--- src/rtl/colocar_bombas.sv ---
// rtl/colocar_bombas.sv - minesweeper board generator: clears an 8x8 board and scatters bombs via an LFSR
module colocar_bombas #(
  parameter logic [7:0] SEED = 8'hA5
) (
  input  logic                  clock,
  input  logic                  reset,
  input  logic                  start,
  input  logic [5:0]            num_bombs,
  input  logic [2:0]            safe_row,
  input  logic [2:0]            safe_col,
  output logic [7:0][7:0][3:0]  matrizBombastic,
  output logic                  busy,
  output logic                  done
);

  typedef enum logic [1:0] {
    S_IDLE,
    S_CLEAR,
    S_PLACE,
    S_DONE
  } state_t;

  state_t      r_state;
  state_t      w_next;
  logic [7:0]  r_lfsr;
  logic [63:0] r_mask;
  logic [5:0]  r_count;
  logic [5:0]  r_nb;
  logic [2:0]  r_sr;
  logic [2:0]  r_sc;

  // Cells are only ever 0 or 15, so the board is kept as a one-bit-per-cell mask.
  logic [5:0]  w_idx;
  logic        w_hit_safe;
  logic        w_accept;
  logic [5:0]  w_count_inc;
  logic        w_take_start;

  assign w_idx        = r_lfsr[5:0];
  assign w_hit_safe   = (w_idx == {r_sr, r_sc});
  assign w_accept     = (r_state == S_PLACE) && !r_mask[w_idx] && !w_hit_safe;
  assign w_count_inc  = r_count + 6'd1;
  assign w_take_start = start && ((r_state == S_IDLE) || (r_state == S_DONE));

  // LFSR free-runs in every state so the board depends on when start arrives.
  always_ff @(posedge clock) begin
    if (reset) begin
      r_lfsr <= SEED;
    end else begin
      r_lfsr <= {r_lfsr[6:0], r_lfsr[7] ^ r_lfsr[5] ^ r_lfsr[4] ^ r_lfsr[3]};
    end
  end

  // State register.
  always_ff @(posedge clock) begin
    if (reset) begin
      r_state <= S_IDLE;
    end else begin
      r_state <= w_next;
    end
  end

  // Next-state logic; start is honoured only when no board is being built.
  always_comb begin
    w_next = r_state;
    case (r_state)
      S_IDLE:  if (start) w_next = S_CLEAR;
      S_CLEAR: w_next = (r_nb == 6'd0) ? S_DONE : S_PLACE;
      S_PLACE: if (w_accept && (w_count_inc == r_nb)) w_next = S_DONE;
      S_DONE:  if (start) w_next = S_CLEAR;
      default: w_next = S_IDLE;
    endcase
  end

  // Request parameters are captured once so later input changes cannot disturb a build.
  always_ff @(posedge clock) begin
    if (reset) begin
      r_nb <= 6'd0;
      r_sr <= 3'd0;
      r_sc <= 3'd0;
    end else if (w_take_start) begin
      r_nb <= num_bombs;
      r_sr <= safe_row;
      r_sc <= safe_col;
    end
  end

  // Board and placed counter: wiped in CLEAR, one accepted candidate per PLACE cycle.
  always_ff @(posedge clock) begin
    if (reset) begin
      r_mask  <= 64'd0;
      r_count <= 6'd0;
    end else if (r_state == S_CLEAR) begin
      r_mask  <= 64'd0;
      r_count <= 6'd0;
    end else if (w_accept) begin
      r_mask[w_idx] <= 1'b1;
      r_count       <= w_count_inc;
    end
  end

  assign busy = (r_state == S_CLEAR) || (r_state == S_PLACE);
  assign done = (r_state == S_DONE);

  for (genvar gr = 0; gr < 8; gr++) begin : g_row
    for (genvar gc = 0; gc < 8; gc++) begin : g_col
      assign matrizBombastic[gr][gc] = r_mask[gr*8+gc] ? 4'hF : 4'h0;
    end
  end

endmodule
--- config.mk ---
export PLATFORM = asap7
export DESIGN_NAME = colocar_bombas
export DESIGN_NICKNAME = d
export VERILOG_FILES = /design/src/rtl/colocar_bombas.sv
export SDC_FILE = /design/constraint.sdc
export NUM_CORES = 1
export LEC_CHECK = 0
export BUFFER_PORTS_ARGS = -buffer_cell BUFx2_ASAP7_75t_R
export CORE_ASPECT_RATIO = 0.7
export CORE_MARGIN = 1
export CORE_UTILIZATION = 24
export CORNER = BC
export DETAILED_ROUTE_END_ITERATION = 10
export GPL_TIMING_DRIVEN = 0
export PLACE_DENSITY = 0.6
export SETUP_SLACK_MARGIN = 5.0
export SLEW_MARGIN = 0
export SYNTH_ARGS = -nofsm -noshare
export SYNTH_HDL_FRONTEND = slang
export SYNTH_SLANG_ARGS = --single-unit
--- constraint.sdc ---
# times in ps, capacitances in fF
create_clock -name clock -period 270 [get_ports clock]
set_input_delay 54 -clock clock [delete_from_list [all_inputs] [get_ports clock]]
set_output_delay 54 -clock clock [all_outputs]
set_load 1 [all_outputs]
--- asap7_excerpts/config.mk ---
# Excerpt of asap7/config.mk
# The design's config.mk overrides what is set with ?=.
export DONT_USE_CELLS          = *x1p*_ASAP7* *xp*_ASAP7*
export DONT_USE_CELLS          += SDF* ICG*
export MIN_ROUTING_LAYER       ?= M2
export MIN_CLK_ROUTING_LAYER   ?= M4
export MAX_ROUTING_LAYER       ?= M7
--- asap7_excerpts/tech.lef ---
# Excerpt of asap7/lef/asap7_tech_1x_201209.lef
LAYER M2
  TYPE ROUTING ;
  DIRECTION HORIZONTAL ;
  WIDTH 0.018 ;
  PITCH 0.045 0.036 ;
END M2
LAYER M3
  TYPE ROUTING ;
  DIRECTION VERTICAL ;
  PITCH 0.036 ;
  WIDTH 0.018 ;
END M3
LAYER M4
  TYPE ROUTING ;
  DIRECTION HORIZONTAL ;
  PITCH 0.048 ;
  WIDTH 0.024 ;
END M4
LAYER M5
  TYPE ROUTING ;
  DIRECTION VERTICAL ;
  PITCH 0.048 ;
  WIDTH 0.024 ;
END M5
LAYER M6
  TYPE ROUTING ;
  DIRECTION HORIZONTAL ;
  PITCH 0.064 ;
  WIDTH 0.032 ;
END M6
LAYER M7
  TYPE ROUTING ;
  DIRECTION VERTICAL ;
  PITCH 0.064 ;
  WIDTH 0.032 ;
  TYPE ROUTING ;
  DIRECTION VERTICAL ;
END M7
# Excerpt of asap7/lef/asap7sc7p5t_28_R_1x_220121a.lef
SITE asap7sc7p5t
  CLASS CORE ;
  SIZE 0.054 BY 0.270 ;
END asap7sc7p5t
--- asap7_excerpts/setRC.tcl ---
# Excerpt of asap7/setRC.tcl
# kohm/um and fF/um, for estimates until the routed wires are extracted.
set_layer_rc -layer M2 -resistance 4.62311E-02 -capacitance 1.84542E-01
set_layer_rc -layer M3 -resistance 3.63251E-02 -capacitance 1.53955E-01
set_layer_rc -layer M4 -resistance 2.03083E-02 -capacitance 1.89434E-01
set_layer_rc -layer M5 -resistance 1.93005E-02 -capacitance 1.71593E-01
set_layer_rc -layer M6 -resistance 1.18619E-02 -capacitance 1.76146E-01
set_layer_rc -layer M7 -resistance 1.25311E-02 -capacitance 1.47030E-01
set_wire_rc -signal -resistance 3.23151E-02 -capacitance 1.73323E-01
set_wire_rc -clock -resistance 5.13971E-02 -capacitance 1.44549E-01
--- asap7_excerpts/cells.lib ---
/* An excerpt, not the whole library; the values are those that the flow read. Cells: for some kinds
   of gate, the type with the most total area after synthesis of the first run. It also covers part
   of the worst setup path after layout of the first run. Delay tables are given for some arcs of
   that path, cut to the rows and columns near its slews and loads. Of an arc's conditions, only
   those that set its delay on the path are kept. All files have the units and conditions of the
   first. Everything else is left out. */
/* asap7/lib/NLDM/asap7sc7p5t_AO_RVT_FF_nldm_211120.lib.gz */
library (asap7sc7p5t_AO_RVT_FF_nldm_211120) {
  delay_model : table_lookup;
  capacitive_load_unit (1,ff);
  leakage_power_unit : "1pW";
  time_unit : "1ps";
  voltage_unit : "1V";
  input_threshold_pct_fall : 50;
  input_threshold_pct_rise : 50;
  nom_temperature : 0;
  nom_voltage : 0.77;
  output_threshold_pct_fall : 50;
  output_threshold_pct_rise : 50;
  slew_lower_threshold_pct_fall : 10;
  slew_lower_threshold_pct_rise : 10;
  slew_upper_threshold_pct_fall : 90;
  slew_upper_threshold_pct_rise : 90;
  operating_conditions (PVT_0P77V_0C) {
    process : 1;
    temperature : 0;
    voltage : 0.77;
  }
  lu_table_template (delay_template_7x7_x1) {
    variable_1 : input_net_transition;
    variable_2 : total_output_net_capacitance;
  }
  cell (AO32x1_ASAP7_75t_R) {
    area : 0.11664;
    leakage_power () {
      value : 81.0493;
    }
    pin (Y) {
      direction : output;
      function : "(A1 * A2 * A3) + (B1 * B2)";
      timing () {
        related_pin : "A1";
        timing_sense : positive_unate;
        timing_type : combinational;
        when : "(A2 * A3 * !B1 * !B2)";
        cell_rise (delay_template_7x7_x1) {
          index_1 ("5, 10, 20");
          index_2 ("0.72, 1.44, 2.88");
          values ( \
            "16.596, 19.1256, 23.5153", \
            "17.8149, 20.3521, 24.7123", \
            "20.5428, 23.0684, 27.4236" \
          );
        }
      }
    }
    pin (A1) {
      direction : input;
      capacitance : 0.555933;
    }
    pin (A2) {
      direction : input;
      capacitance : 0.469737;
    }
    pin (A3) {
      direction : input;
      capacitance : 0.517448;
    }
    pin (B1) {
      direction : input;
      capacitance : 0.485909;
    }
    pin (B2) {
      direction : input;
      capacitance : 0.443089;
    }
  }
}
/* asap7/lib/NLDM/asap7sc7p5t_INVBUF_RVT_FF_nldm_220122.lib.gz */
library (asap7sc7p5t_INVBUF_RVT_FF_nldm_211120) {
  lu_table_template (delay_template_7x7_x1) {
    variable_1 : input_net_transition;
    variable_2 : total_output_net_capacitance;
  }
  cell (BUFx2_ASAP7_75t_R) {
    area : 0.0729;
    leakage_power () {
      value : 86.9786;
    }
    pin (Y) {
      direction : output;
      function : "A";
    }
    pin (A) {
      direction : input;
      capacitance : 0.577042;
    }
  }
  cell (BUFx6f_ASAP7_75t_R) {
    area : 0.1458;
    pin (Y) {
      direction : output;
      function : "A";
      timing () {
        related_pin : "A";
        timing_sense : positive_unate;
        timing_type : combinational;
        cell_fall (delay_template_7x7_x1) {
          index_1 ("5, 10, 20");
          index_2 ("5.76, 11.52");
          values ( \
            "13.293, 16.0337", \
            "14.9841, 17.745", \
            "18.0847, 20.795" \
          );
        }
      }
    }
    pin (A) {
      direction : input;
      capacitance : 1.33316;
    }
  }
  cell (INVx1_ASAP7_75t_R) {
    area : 0.04374;
    leakage_power () {
      value : 32.6162;
    }
    pin (Y) {
      direction : output;
      function : "!A";
    }
    pin (A) {
      direction : input;
      capacitance : 0.683716;
    }
  }
}
/* asap7/lib/NLDM/asap7sc7p5t_OA_RVT_FF_nldm_211120.lib.gz */
library (asap7sc7p5t_OA_RVT_FF_nldm_211120) {
  lu_table_template (delay_template_7x7_x1) {
    variable_1 : input_net_transition;
    variable_2 : total_output_net_capacitance;
  }
  cell (OA21x2_ASAP7_75t_R) {
    area : 0.10206;
    pin (Y) {
      direction : output;
      function : "(A1 * B) + (A2 * B)";
      timing () {
        related_pin : "A2";
        timing_sense : positive_unate;
        timing_type : combinational;
        cell_fall (delay_template_7x7_x1) {
          index_1 ("10, 20");
          index_2 ("1.44, 2.88");
          values ( \
            "18.2879, 20.7219", \
            "21.2878, 23.7336" \
          );
        }
      }
    }
    pin (A1) {
      direction : input;
      capacitance : 0.618357;
    }
    pin (A2) {
      direction : input;
      capacitance : 0.64849;
    }
    pin (B) {
      direction : input;
      capacitance : 0.636321;
    }
  }
}
/* asap7/lib/NLDM/asap7sc7p5t_SIMPLE_RVT_FF_nldm_211120.lib.gz */
library (asap7sc7p5t_SIMPLE_RVT_FF_nldm_250407) {
  lu_table_template (delay_template_7x7) {
    variable_1 : input_net_transition;
    variable_2 : total_output_net_capacitance;
  }
  cell (AND2x4_ASAP7_75t_R) {
    area : 0.1458;
    pin (Y) {
      direction : output;
      function : "(A * B)";
      timing () {
        related_pin : "A";
        timing_sense : positive_unate;
        timing_type : combinational;
        cell_fall (delay_template_7x7) {
          index_1 ("20, 40");
          index_2 ("2.88, 5.76, 11.52");
          values ( \
            "19.2737, 21.5035, 25.3264", \
            "24.3851, 26.717, 30.6194" \
          );
        }
      }
    }
    pin (A) {
      direction : input;
      capacitance : 1.12829;
    }
    pin (B) {
      direction : input;
      capacitance : 1.0873;
    }
  }
  cell (NOR3x2_ASAP7_75t_R) {
    area : 0.2916;
    pin (Y) {
      direction : output;
      function : "(!A * !B * !C)";
      timing () {
        related_pin : "B";
        timing_sense : negative_unate;
        timing_type : combinational;
        cell_rise (delay_template_7x7) {
          index_1 ("5, 10, 20");
          index_2 ("1.44, 2.88, 5.76, 11.52");
          values ( \
            "8.42532, 10.3993, 14.2421, 21.8284", \
            "9.66255, 11.6717, 15.5365, 23.131", \
            "11.2606, 13.6414, 17.8894, 25.5381" \
          );
        }
      }
    }
    pin (A) {
      direction : input;
      capacitance : 2.90047;
    }
    pin (B) {
      direction : input;
      capacitance : 2.83544;
    }
    pin (C) {
      direction : input;
      capacitance : 2.63188;
    }
  }
  cell (OR5x1_ASAP7_75t_R) {
    area : 0.11664;
    pin (Y) {
      direction : output;
      function : "(A) + (B) + (C) + (D) + (E)";
      timing () {
        related_pin : "C";
        timing_sense : positive_unate;
        timing_type : combinational;
        cell_fall (delay_template_7x7) {
          index_1 ("5, 10, 20");
          index_2 ("1.44, 2.88");
          values ( \
            "32.9143, 38.0693", \
            "33.8577, 39.0094", \
            "35.6496, 40.7989" \
          );
        }
      }
    }
    pin (A) {
      direction : input;
      capacitance : 0.56734;
    }
    pin (B) {
      direction : input;
      capacitance : 0.522478;
    }
    pin (C) {
      direction : input;
      capacitance : 0.520474;
    }
    pin (D) {
      direction : input;
      capacitance : 0.52088;
    }
    pin (E) {
      direction : input;
      capacitance : 0.561649;
    }
  }
}
/* asap7/lib/NLDM/asap7sc7p5t_SEQ_RVT_FF_nldm_220123.lib */
library (asap7sc7p5t_SEQ_RVT_FF_nldm_220123) {
  cell (DFFHQNx1_ASAP7_75t_R) {
    area : 0.2916;
    leakage_power () {
      value : 150.698;
    }
    pin (QN) {
      direction : output;
      function : "IQN";
    }
    pin (CLK) {
      direction : input;
      capacitance : 0.52201;
    }
    pin (D) {
      direction : input;
      capacitance : 0.62135;
    }
    ff (IQN,IQNN) {
      clocked_on : "CLK";
      next_state : "!D";
    }
  }
}
* Word-level counts from Yosys, hierarchy flattened *
Index checks and enable logic that the tools add are counted.

operators by class
  add/subtract/negate cells = 1
  $lt $le $gt $ge = 2
  equality and inequality tests = 7
  muxes and demuxes = 72
  bitwise logic cells = 4
  reductions and logical operators = 14

operator list
  cell                                                                           number
  4-bit 2-to-1 mux                                                               64
  64-bit OR                                                                      1
  6-bit equality test                                                            2
  6-bit by 7-bit less-than comparator with 1-bit output (second input constant)  1
  6-bit by 1-bit adder with 6-bit output (second input constant)                 1
  1-bit binary-select mux with 6-bit select                                      1
  1-bit demux with 6-bit select                                                  1
  6-bit by 1-bit >= comparator with 1-bit output (second input constant)         1
  6-bit zero test                                                                1
  2-bit case mux with 3 select lines                                             1
  1-bit logical AND                                                              5
  2-bit equality test (second input constant)                                    2
  2-bit 2-to-1 mux                                                               2
  2-bit by 1-bit != test with 1-bit output (second input constant)               2
  2-bit OR reduction                                                             2
  1-bit 2-to-1 mux                                                               3
  1-bit bitwise XOR                                                              3
  2-bit by 1-bit equality test with 1-bit output (second input constant)         1
  1-bit zero test                                                                2
  2-bit zero test                                                                1
  1-bit logical OR                                                               2
  2-bit AND reduction                                                            1

storage, ports and cells
  bits in registers = 92
  input port bits = 15
  output and inout bits = 258

* Longest topological paths before layout *
Gate-level depths: netlist of the first run.

  depth after elaboration = 8
  mapped depth = 12
  depth with buffers taken out = 7

* Worst setup path after synthesis of the first run *
OpenSTA, ideal clock, no wires.

  kind = reg2reg
  from = register r_lfsr[0]
  to = register r_mask[34]
  setup time = 13.0 ps
  arrival time = 253.0 ps
  data required time = 257.0 ps
  setup slack = 4.0 ps
  cell stages (with the launch flop) = 12
  path buffers = 4
  period minus slack after synthesis = 266.0 ps
  cells stage by stage = DFFHQNx1 > BUFx6f > BUFx12f > NOR2x1 > AO21x1 > AO222x2 > OA21x2 > OR5x1 > BUFx6f > OR5x1 > BUFx6f > OAI22x1

between the ends
  cells in the longest elaborated chain, start to end = 5

RTL lines
  element                                                                                              RTL line  text
  start: declaration                                                                                   25        logic [7:0] r_lfsr;
  start signal: assignment                                                                             50        r_lfsr <= {r_lfsr[6:0], r_lfsr[7] ^ r_lfsr[5] ^ r_lfsr[4] ^ r_lfsr[3]};
  6-bit by 7-bit less-than comparator with 1-bit output (implied by the code) (tied with other cells)  97        r_mask[w_idx] <= 1'b1;
  1-bit logical AND (implied by the code) or 1-bit 2-to-1 mux (tied branches)                          97, 41
  1-bit 2-to-1 mux (implied by the code) or 1-bit zero test (tied branches)                            97, 41
  1-bit demux with 6-bit select or 1-bit logical AND (tied branches)                                   97, 41
  64-bit OR (no line) or 1-bit logical AND (tied branches)                                             --
  end signal: assignment                                                                               91        r_mask <= 64'd0;
  end signal: assignment                                                                               94        r_mask <= 64'd0;
  end signal: indexed assignment                                                                       97
  end: declaration                                                                                     26        logic [63:0] r_mask;

Several ways; a longest one is shown, not always the timed one. The select of a mux whose other input is x is not followed.
A chain may end at the register's enable or synchronous reset.

* Worst setup path in the final report of the first run *
  from = register r_lfsr[2]
  to = register r_mask[33]

The elaborated chain is that of the path after synthesis.

* The excerpt's cells in the synthesized netlist of the first run *
instances and area
  cell type         number  area of all instances (sq um)
  DFFHQNx1          92      26.827
  BUFx2             215     15.674
  AO32x1            50      5.832
  INVx1             89      3.893
  BUFx6f            7       1.021
  OA21x2            7       0.714
  OR5x1             3       0.350
  NOR3x2            1       0.292
  other types (33)  244     27.090
  total             708     81.692

* Cell delays on the worst setup path of the routed design of the first run *
Loads are pin plus wire capacitance. Wire resistance can move a delay away from a plain table lookup.

launch
  kind = reg2reg
  launch clock arrival = 42.3 ps

arc by arc
  cell type  timing arc  transitions   wire delay to the input (ps)  slew at the input (ps)  fanout  load capacitance (fF)  cell delay (ps)
  DFFHQNx2   CLK -> QN   rise -> fall  0.0                           13.7                    5       8.99                   57.8
  AND2x4     A -> Y      fall -> fall  1.0                           39.5                    5       5.10                   25.6
  OA211x2    B -> Y      fall -> fall  1.5                           12.4                    1       0.98                   27.0
  AO21x1     B -> Y      fall -> fall  0.1                           9.9                     2       2.07                   19.8
  OA21x2     A2 -> Y     fall -> fall  0.2                           14.0                    1       1.34                   19.3
  OR5x1      C -> Y      fall -> fall  0.2                           7.9                     1       1.45                   33.5
  BUFx6f     A -> Y      fall -> fall  0.1                           15.4                    5       6.47                   16.4
  NOR3x2     B -> Y      fall -> rise  1.4                           10.7                    3       2.96                   11.8
  BUFx6f     A -> Y      rise -> rise  0.4                           22.6                    6       6.69                   17.3
  BUFx6f     A -> Y      rise -> rise  1.9                           12.3                    10      7.32                   15.4
  AO32x1     A1 -> Y     rise -> rise  1.4                           12.0                    1       0.78                   18.5

at the end point
  arrival time = 313.0 ps
  data required time = 304.3 ps
  setup slack = -8.7 ps

==> impl_results.md, run 1 <==
* Vias at 7,430
* Pre-CTS setup slack at -24.9 ps
* DRC at 0
* Clock Skew at 3.56 ps
* Clock slew at reported path FFs at 14 ps
* Seq/Total Area, Yosys at 0.328
* Measured slew at the worst slew-check pin at 71.3 ps
* Final period util at 1.03
* IO Pins at 273
* Largest net degree at the start of global routing at 15
* Synth top area cells: DFFHQNx1, BUFx2, AO32x1
* Post-route ant nets at 0
* Cells after Synth at 708
* Compound-gate portion of the synthesized area at 0.238
* Hold path depth at 2
* First-pass GRT wire length at 3.64 mm
* Placed Cells at 1,090
* Worst VDD drop at 5.18 mV
* Post-Syn Area per Cell at 0.115 um2
* DP HPWL at 2.10 mm
* DRT Pass-1 Iters at 4
* DRT iter0 DRCs at 211
* Layout Cells excl Fill at 1,121
* Clock H-tree levels at 3
* Area leader, netlist: DFFHQNx1
* # clock sinks at 92
* Worst Setup Path Type: flip-flop to flip-flop
* F_max at 3590 MHz
* Post-synth ARST share at 0
* Most common cell after layout, fill and taps aside: BUFx2
* Simple-Gate Fraction of Synth Area at 0.142
* Area taken by multi-input logic gates at 33.1 um2
* Routed M2 length at 1.05 mm
* PortBufs at 270
* Starting Density at 0.246
* HP Class: primary input to flip-flop
* Syn Nets at 723
* Final Max Slew Viols at 0
* Synthesized area at 81.7 um2
* Critical Path RT at 304 ps
* CTS root buf: BUFx8
* Crit path launch type: flip-flop
* Post-synthesis xor/xnor area fraction at 0.0236
* Rows at 56
* Final WL at 2.53 mm
* YS warnings at 1
* Fillers at 1,536
* Final Hold Fails at 0
* Die Y-Extent at 17.4 um
* Layout cell share with drive strength beyond 1 at 0.614
* Top cell type's share of synthesized area at 0.328
* Largest family of logic cells by synthesized area: buffers and inverters
* Congestion Overflow GR at 0
* Adder-Cell Fraction of Synth Area at 0
* CP Max Fanout at 10
* Worst reg2reg path depth at 10
* Routability cong. at 0.589
* CTS tree: built
* Failing checks: negative setup slack
* M3 routed WL at 1.03 mm
* Post-synthesis register bit count at 92
* Distinct cells, synth at 41
* Critical path capture point type: flip-flop
* Setup ws final at -8.68 ps
* Commonest cells after routing, fill and taps aside: BUFx2, DFFHQNx1, INVx1
* # diodes at 0
* Die area at 419 um2
* Tmin final at 279 ps
* Status: finished with violations
* Relative slew margins at 0.777
* TritonCTS Buffers at 9
* Global Route Usage Sum at 0.0703
* Crit path arrival time at 313 ps
* Area of the core at 332 um2
* Pwr/cell area at 12,100 nW/um2
* Area growth, synth to finish at 33.9%
* Clk Latency, worst-skew pair at 44 ps
* Wire per inst at 2.26 um
* Static leakage at 79.1 nW
* RSZ-0062 raised after global routing: true
* Final setup fails at 63
* Layout Nets at 1,020
* Vias per Instance at 6.63
* Ys flop type: DFFHQNx1
* Die W at 24.1 um
* Clock Tree Buf Depth at 2
* Reported max-cap violation count at 0
* Register area at 26.8 um2
* Vias in the first global route at 6,350
* M4 WL at 328 um
[power breakdown]
part | internal [mW] | total, mW | switching [mW]
clock | 0.246 | 0.432 | 0.185
sequential | 0.541 | 0.559 | 0.0178
combinational | 0.152 | 0.333 | 0.181
total | 0.939 | 1.32 | 0.384
[final cells by class]
cell class | count | area share
multi-input combinational | 295 | 0.303
timing repair buffer | 286 | 0.194
buffer | 231 | 0.167
clock inverter | 2 | 0.00133
inverter | 90 | 0.0367
sequential | 92 | 0.245
tap | 112 | 0.0299
clock buffer | 13 | 0.0227
[repair_timing]
| item | CTS | global route |
|---|---|---|
| hold buffers | 0 | 0 |
| cloned | 1 | 0 |
| resized for setup | 16 | 7 |
| endpoints found under the setup margin | 64 | 71 |
| pin swaps | 3 | 12 |
| setup buffers | 10 | 5 |
[logic make-up (layout without fill, tap and decap cells)]
| group | count (synthesis) | count (layout) |
|---|---|---|
| AO/OA/AOI/OAI | 157 | 157 |
| AND/OR/NAND/NOR | 126 | 126 |
| flip-flops | 92 | 92 |
| buffers and inverters | 321 | 622 |
| XOR/XNOR | 12 | 12 |
[registers in the layout, indices dropped and copies added (netlist names)]
name and flops:
r_mask 64, r_nb 6, r_count 6, r_sc 3, r_state 2, r_lfsr 8
r_sr 3
[cells in the mapped netlist (7+ instances only)]
| cell | number |
|---|---|
| OAI22x1 | 17 |
| OR3x1 | 11 |
| NAND2x1 | 31 |
| NOR2x1 | 22 |
| AND3x1 | 19 |
| AO31x2 | 7 |
| OR4x1 | 11 |
| AO21x1 | 24 |
| INVx1 | 89 |
| AND2x2 | 18 |
| DFFHQNx1 | 92 |
| BUFx6f | 7 |
| OA211x2 | 27 |
| OA21x2 | 7 |
| OAI21x1 | 7 |
| XOR2x2 | 8 |
| BUFx2 | 215 |
| AO32x1 | 50 |
[critical path, cell delays in order (launching register included)]
cell	delay [ps]
DFFHQNx2	58
AND2x4	26
OA211x2	27
AO21x1	20
OA21x2	19
OR5x1	33
BUFx6f	16
NOR3x2	12
BUFx6f	17
BUFx6f	15
AO32x1	19
[per-layer routing]
layer	up-vias	track usage	part of all wire
M7	-	0	0
M6	0	0	0.0012
M5	5	0.0207	0.047
M4	170	0.0366	0.13
M3	595	0.115	0.41
M2	3852	0.175	0.42
M1	2808	-	-
[final timing paths]
check                  from    endpoint  slack [ps]
hold reg to reg   r_lfsr[6]   r_lfsr[7]          31
setup / recovery  r_lfsr[2]  r_mask[33]          -9
hold / removal        reset   r_lfsr[6]          26
setup reg to reg  r_lfsr[2]  r_mask[33]          -9
[stage by stage]
stage               instance area (um2)  utilization  hold WS (ps)  power (mW)  TNS, ps
floorplan                          81.7            -          30.4       0.825        0
global placement                    105        0.315          30.6       0.879     -973
detailed placement                  105        0.315          30.8       0.879    -1065
CTS                                 109        0.327          24.5        1.32     -296
global route                        109        0.329          24.8        1.35     -636
finish                              109        0.329          26.2        1.32     -320
No activity file was read; power rests on OpenSTA's default activity.
==> inputs of run 2 (changes only) <==
--- a/config.mk
+++ b/config.mk
@@ -12,7 +12,7 @@
 export CORNER = BC
 export DETAILED_ROUTE_END_ITERATION = 10
 export GPL_TIMING_DRIVEN = 0
-export PLACE_DENSITY = 0.6
+export PLACE_DENSITY = 0.53
 export SETUP_SLACK_MARGIN = 5.0
 export SLEW_MARGIN = 0
 export SYNTH_ARGS = -nofsm -noshare
==> run 2 against run 1 <==
Compared with the run above:
- the flow still finishes with violations (negative setup slack)
- global-route usage is 0.28 points higher
- sequential power hardly changed
- cell area is 0.59% lower
- critical path depth is 1 lower
- register-to-register slack hardly changed
- clock-buffer cell count is 2 higher
- combinational power is 2% lower
- clock skew is 0.56 ps lower
- final cell count is 0.54% lower
- clock power is 4% lower
- die area stayed put
- critical endpoint is now r_mask[3]
- highest routed layer is now M5
==> impl_results.md, run 2 (same netlist as run 1, synthesis figures left out) <==
* Clock slew at reported path FFs at 13 ps (about the same)
* Biggest regs: r_mask x64, r_lfsr x8
* F_max at 3570 MHz (-0.47%)
* Failing checks: negative setup slack
* Area growth, synth to finish at 33.1%
* Static leakage at 78.5 nW (-0.71%)
* DP HPWL at 2.13 mm (+1.3%)
* Setup ws final at -10.0 ps (-1.32 ps)
* Clock Skew at 3.00 ps (-0.563 ps)
* Vias at 7,364 (-0.89%)
* Crit path launch type: flip-flop
* M3 routed WL at 1.04 mm (+0.78%)
* CTS root buf: BUFx8
* Largest reg by FF count: r_mask
* DRT Pass-1 Iters at 3 (-1)
* Worst reg2reg path depth at 9 (-1)
* Die Y-Extent at 17.4 um (unchanged)
* Critical Path RT at 300 ps (-5 ps)
* Hold-fix buffers, CTS at 0 (unchanged)
* Wire per inst at 2.34 um (+3.5%)
* Routed M2 length at 1.17 mm (+12%)
* Final Hold Fails at 0 (unchanged)
* DRC at 0 (unchanged)
* Most common cell after layout, fill and taps aside: BUFx2
* Commonest cells after routing, fill and taps aside: BUFx2, DFFHQNx1, INVx1
* CTS tree: built
* Critical path capture point type: flip-flop
* Congestion Overflow GR at 0 (unchanged)
* Largest net degree at the start of global routing at 14 (-1)
* Final setup fails at 66 (+4.8%)
* Crit path arrival time at 310 ps (-3 ps)
* Reported max-cap violation count at 0 (unchanged)
* Vias in the first global route at 6,515 (+2.6%)
* Placed Cells at 1,090 (unchanged)
* Final period util at 1.04 (+0.00489)
* Rows at 56 (unchanged)
* Clock Tree Buf Depth at 2 (unchanged)
* HP Class: primary input to flip-flop
* Clock H-tree levels at 3 (unchanged)
* Measured slew at the worst slew-check pin at 70.2 ps (-1.14 ps)
* Hold WS at 28.3 ps (+2.13 ps)
* M4 WL at 277 um (-16%)
* # diodes at 0 (unchanged)
* Post-route ant nets at 0 (unchanged)
* First-pass GRT wire length at 3.77 mm (+3.7%)
* Starting Density at 0.246 (unchanged)
* CP Max Fanout at 8 (-2)
* Status: finished with violations
* Tmin final at 280 ps (+1.32 ps)
* Relative slew margins at 0.781 (+0.00357)
* Layout Cells excl Fill at 1,115 (-0.54%)
* DRT iter0 DRCs at 192 (-9.0%)
* Max Used Layer: M5
* Die area at 419 um2 (unchanged)
* RSZ-0062 raised after global routing: true
* Clk Latency, worst-skew pair at 43 ps (about the same)
* Area of the core at 332 um2 (unchanged)
* Die W at 24.1 um (unchanged)
* Layout cell share with drive strength beyond 1 at 0.612 (-0.00231)
* Worst VDD drop at 3.54 mV (-32%)
* TritonCTS Buffers at 9 (unchanged)
* Layout Nets at 1,014 (-0.59%)
* Hold path depth at 2 (unchanged)
* Final Max Slew Viols at 0 (unchanged)
* IO Pins at 273 (unchanged)
* Global Route Usage Sum at 0.0731 (+0.00285)
* Vias per Instance at 6.60 (-0.35%)
* Worst Setup Path Type: flip-flop to flip-flop
* Pwr/cell area at 12,000 nW/um2 (-1.0%)
* Max reg flops at 64 (unchanged)
* Final WL at 2.61 mm (+2.9%)
* # clock sinks at 92 (unchanged)
* Routability cong. at 0.588 (-0.22%)
* PortBufs at 270 (unchanged)
==> run 2: worst paths after layout <==
path,slack [ps],endpoint,from
worst max register to register,-10,r_mask[3],r_lfsr[2]
worst max-delay path,-10,r_mask[3],r_lfsr[2]
worst min-delay path,28,r_lfsr[6],reset
worst min register to register,31,r_lfsr[7],r_lfsr[6]
==> run 2: timing repair <==
item / 4_1_cts / 5_1_grt
endpoints found under the hold margin: 0 / 0
setup buffers: 8 / 1
gates cloned: 1 / 0
endpoints found under the setup margin: 65 / 71
gates resized for setup: 10 / 7
pin swaps: 4 / 7
==> run 2: where the power goes <==
part	internal, mW	switching, mW	total [mW]
Clock	0.239	0.177	0.416
Combinational	0.147	0.180	0.327
Sequential	0.541	0.0179	0.559
Total	0.928	0.375	1.30
==> run 2: critical path, stage by stage, from the launching register on <==
cell	delay, ps
DFFHQNx2	57
AND2x4	25
AO22x2	21
AO222x2	31
OA21x2	17
OR5x1	35
BUFx6f	16
OR4x1	29
BUFx6f	18
OAI22x1	12
==> run 2: layout make-up <==
type / count / area (um2)
Buffer: 231 / 18.3
Clock buffer: 15 / 2.49
Multi-Input combinational cell: 295 / 33.2
Timing Repair Buffer: 280 / 20.6
Inverter: 90 / 4.01
Fill cell: 1605 / 224
Tap cell: 112 / 3.27
Sequential cell: 92 / 26.8
==> run 2: layer usage <==
metal | vias up | GRT usage
M2 | 3864 | 0.191
M7 | - | 0
M1 | 2796 | -
M6 | 0 | 0
M4 | 148 | 0.0294
M5 | 0 | 0.0228
M3 | 556 | 0.118
==> run 2: through the flow <==
stage | util | cell area (um2) | setup slack (ps) | power (mW) | setup TNS (ps)
floorplan | - | 81.7 | 5.09 | 0.825 | 0
global placement | 0.315 | 105 | -21.8 | 0.881 | -960
detailed placement | 0.315 | 105 | -20.7 | 0.881 | -864
CTS | 0.326 | 108 | -5.85 | 1.30 | -189
global route | 0.327 | 109 | -14.2 | 1.34 | -764
finish | 0.327 | 109 | -10.0 | 1.30 | -471
==> inputs of run 3 (changes only) <==
--- a/config.mk
+++ b/config.mk
@@ -13,7 +13,9 @@
 export DETAILED_ROUTE_END_ITERATION = 10
 export GPL_TIMING_DRIVEN = 0
 export PLACE_DENSITY = 0.53
+export REMOVE_ABC_BUFFERS = 1
 export SETUP_SLACK_MARGIN = 5.0
+export SKIP_CTS_REPAIR_TIMING = 1
 export SLEW_MARGIN = 0
 export SYNTH_ARGS = -nofsm -noshare
 export SYNTH_HDL_FRONTEND = slang
==> run 3 against run 2 <==
Compared with the run above:
- the flow still finishes with violations (negative setup slack)
- highest routed layer unchanged
- sequential power increased by 1%
- clock-buffer cell count decreased by 2
- register-to-register slack got worse by 23 ps
- final cell count decreased by 17%
- via count decreased by 9.9%
- global-route usage decreased by 1.2 points
- core utilization decreased by 3.6 points
- sequential share of layout area increased by 3.1 points
- non-clock buffer count decreased by 196
- cell area decreased by 11%
- total power increased by 9.4%
- wire length decreased by 9.6%
==> impl_results.md, run 3 (same netlist as run 1, synthesis figures left out) <==
* Fillers at 1,470 (-8.4%)
* Hold Startpoint: reset
* Area growth, synth to finish at 18.6%
* Global Route Usage Sum at 0.0607 (-0.0125)
* Vias at 6,633 (-9.9%)
* DRT Pass-1 Iters at 4 (+1)
* Most frequent CP cell: OR5x2
* HP Class: primary input to flip-flop
* DP HPWL at 1.74 mm (-18%)
* TritonCTS Buffers at 9 (unchanged)
* Combinational share of power at 0.225 (-0.026)
* Measured slew at the worst slew-check pin at 195 ps (+125 ps)
* Reported max-cap violation count at 0 (unchanged)
* Pwr/cell area at 14,700 nW/um2 (+23%)
* Switching share of power at 0.285 (-0.00310)
* Clock Tree Buf Depth at 2 (unchanged)
* Vias in the first global route at 5,536 (-15%)
* Final period util at 1.12 (+0.0861)
* Crit-path max cell delay at 55 ps (-2 ps)
* Worst VDD drop at 4.63 mV (+31%)
* Worst Setup Path Type: flip-flop to flip-flop
* F_max at 3300 MHz (-7.7%)
* CTS root buf: BUFx8
* DRT iter0 DRCs at 170 (-11%)
* Layout cell share with drive strength beyond 1 at 0.528 (-0.0838)
* Vias per Instance at 7.18 (+8.7%)
* Max reg flops at 64 (unchanged)
* Crit path launch type: flip-flop
* Routability cong. at 0.556 (-5.4%)
* CTS tree: built
* Commonest cells after routing, fill and taps aside: BUFx2, DFFHQNx1, INVx1
* Die Y-Extent at 17.4 um (unchanged)
* DRC at 0 (unchanged)
* Final WL at 2.36 mm (-9.6%)
* Clock Skew at 3.67 ps (+0.671 ps)
* Pre-CTS setup slack at -171 ps (-150 ps)
* PortBufs at 272 (+0.74%)
* CP Max Fanout at 7 (-1)
* Die area at 419 um2 (unchanged)
* Tmin final at 303 ps (+23.3 ps)
* Starting Density at 0.246 (unchanged)
* Layout Nets at 822 (-19%)
* Status: finished with violations
* Largest net degree at the start of global routing at 67 (+53)
* Clock H-tree levels at 3 (unchanged)
* Largest reg by FF count: r_mask
* Final setup fails at 71 (+7.6%)
* Die W at 24.1 um (unchanged)
* Critical path capture point type: flip-flop
* Failing checks: negative setup slack
* Wire per inst at 2.55 um (+9.1%)
* Congestion Overflow GR at 0 (unchanged)
* # diodes at 0 (unchanged)
* Slowest-stage cell, CP: DFFHQNx2
* Switching pwr at 0.406 mW (+8.2%)
* RSZ-0062 raised after global routing: true
* Clk Latency, worst-skew pair at 43 ps (about the same)
* Clock slew at reported path FFs at 15 ps (+2 ps)
* Critical Path RT at 298 ps (-2 ps)
* Part of the power in registers at 0.398 (-0.031)
* Area taken by multi-input logic gates at 34.4 um2 (+3.5%)
* Hold WS at 25.8 ps (-2.53 ps)
* First-pass GRT wire length at 3.16 mm (-16%)
* Critical Path Start: r_lfsr[0]
* Biggest regs: r_mask x64, r_lfsr x8
* Final Hold Fails at 0 (unchanged)
* Most common cell after layout, fill and taps aside: BUFx2
* IO Pins at 273 (unchanged)
* Pint at 1.02 mW (+9.9%)
* Clock group share of total power at 0.377 (+0.057)
* Relative slew margins at 0.389 (-0.392)
* Static leakage at 66.8 nW (-15%)
* Final Max Slew Viols at 0 (unchanged)
* Crit path arrival time at 331 ps (+22 ps)
* Worst-path cell chain: BUFx12f, BUFx3, NOR2x1, AO21x1, AO222x2, OA21x2, OR5x2, OR5x2, BUFx6f, OAI22x1
* # clock sinks at 92 (unchanged)
* Area of the core at 332 um2 (unchanged)
* Rows at 56 (unchanged)
* Post-route ant nets at 0 (unchanged)
* Register area at 26.9 um2 (+0.22%)
* Setup ws final at -33.3 ps (-23.3 ps)
* Reg-to-reg startpoint: r_lfsr[0]
==> run 3: cell types whose count changed in the layout (fill, tap and decap cells not counted), moves of 2 or more <==
| cell | delta |
|---|---|
| BUFx12 | -2 |
| OR5x1 | -2 |
| NOR3x2 | +4 |
| BUFx24 | +3 |
| DFFHQNx1 | -2 |
| BUFx2 | -214 |
| BUFx6f | +4 |
| DFFHQNx3 | +2 |
| BUFx4f | -2 |
| BUFx3 | +16 |
| OR5x2 | +2 |
==> run 3: final timing paths <==
check / end / slack [ps] / depth (start not counted)
setup / recovery: r_mask[2] / -33 / 10
hold / removal: r_lfsr[1] / 26 / 2
setup reg to reg: r_mask[2] / -33 / 10
hold reg to reg: r_lfsr[7] / 31 / 1
==> run 3: routing by layer <==
layer	GRT usage	wire length (um)
M7	0	0
M3	0.0948	939
M4	0.0308	288
M5	0.0222	118
M6	0	0
M2	0.153	1010
==> run 3: worst max-delay path, delay by kind of cell, from the launching register on <==
| kind | cells | cell delay [ps] |
|---|---|---|
| buffers and inverters | 3 | 51 |
| DFF | 1 | 55 |
| AOI/OAI and AO/OA | 4 | 77 |
| and+or+nand+nor | 3 | 99 |
==> run 3: area by class of cell <==
class,instances,area share
repair buffers,315,0.255
flip-flops and latches,92,0.278
well taps,112,0.0337
clock buffers,13,0.0322
clock inverters,3,0.00512
multi-input cells,299,0.354
inverters,90,0.0415
==> run 3: metrics by stage <==
step           setup TNS [ps]  power [mW]  cell area, um2  utilization  instances
6_report                -1741        1.43            96.9        0.292        924
5_1_grt                 -1986        1.46            96.9        0.292        924
3_3_place_gp           -11291       0.836            86.9        0.261        861
4_1_cts                -11706        1.36            90.5        0.272        877
2_1_floorplan           -6914       0.782            63.8            -        477
3_5_place_dp           -11398       0.836            86.9        0.261        861
==> run 3: power groups by stage <==
stage,Combinational (mW),Sequential (mW),Clock (mW)
3_3_place_gp,0.232,0.604,0
6_report,0.321,0.567,0.537
3_5_place_dp,0.232,0.604,0
5_1_grt,0.333,0.568,0.556
2_1_floorplan,0.186,0.596,0
4_1_cts,0.233,0.587,0.540
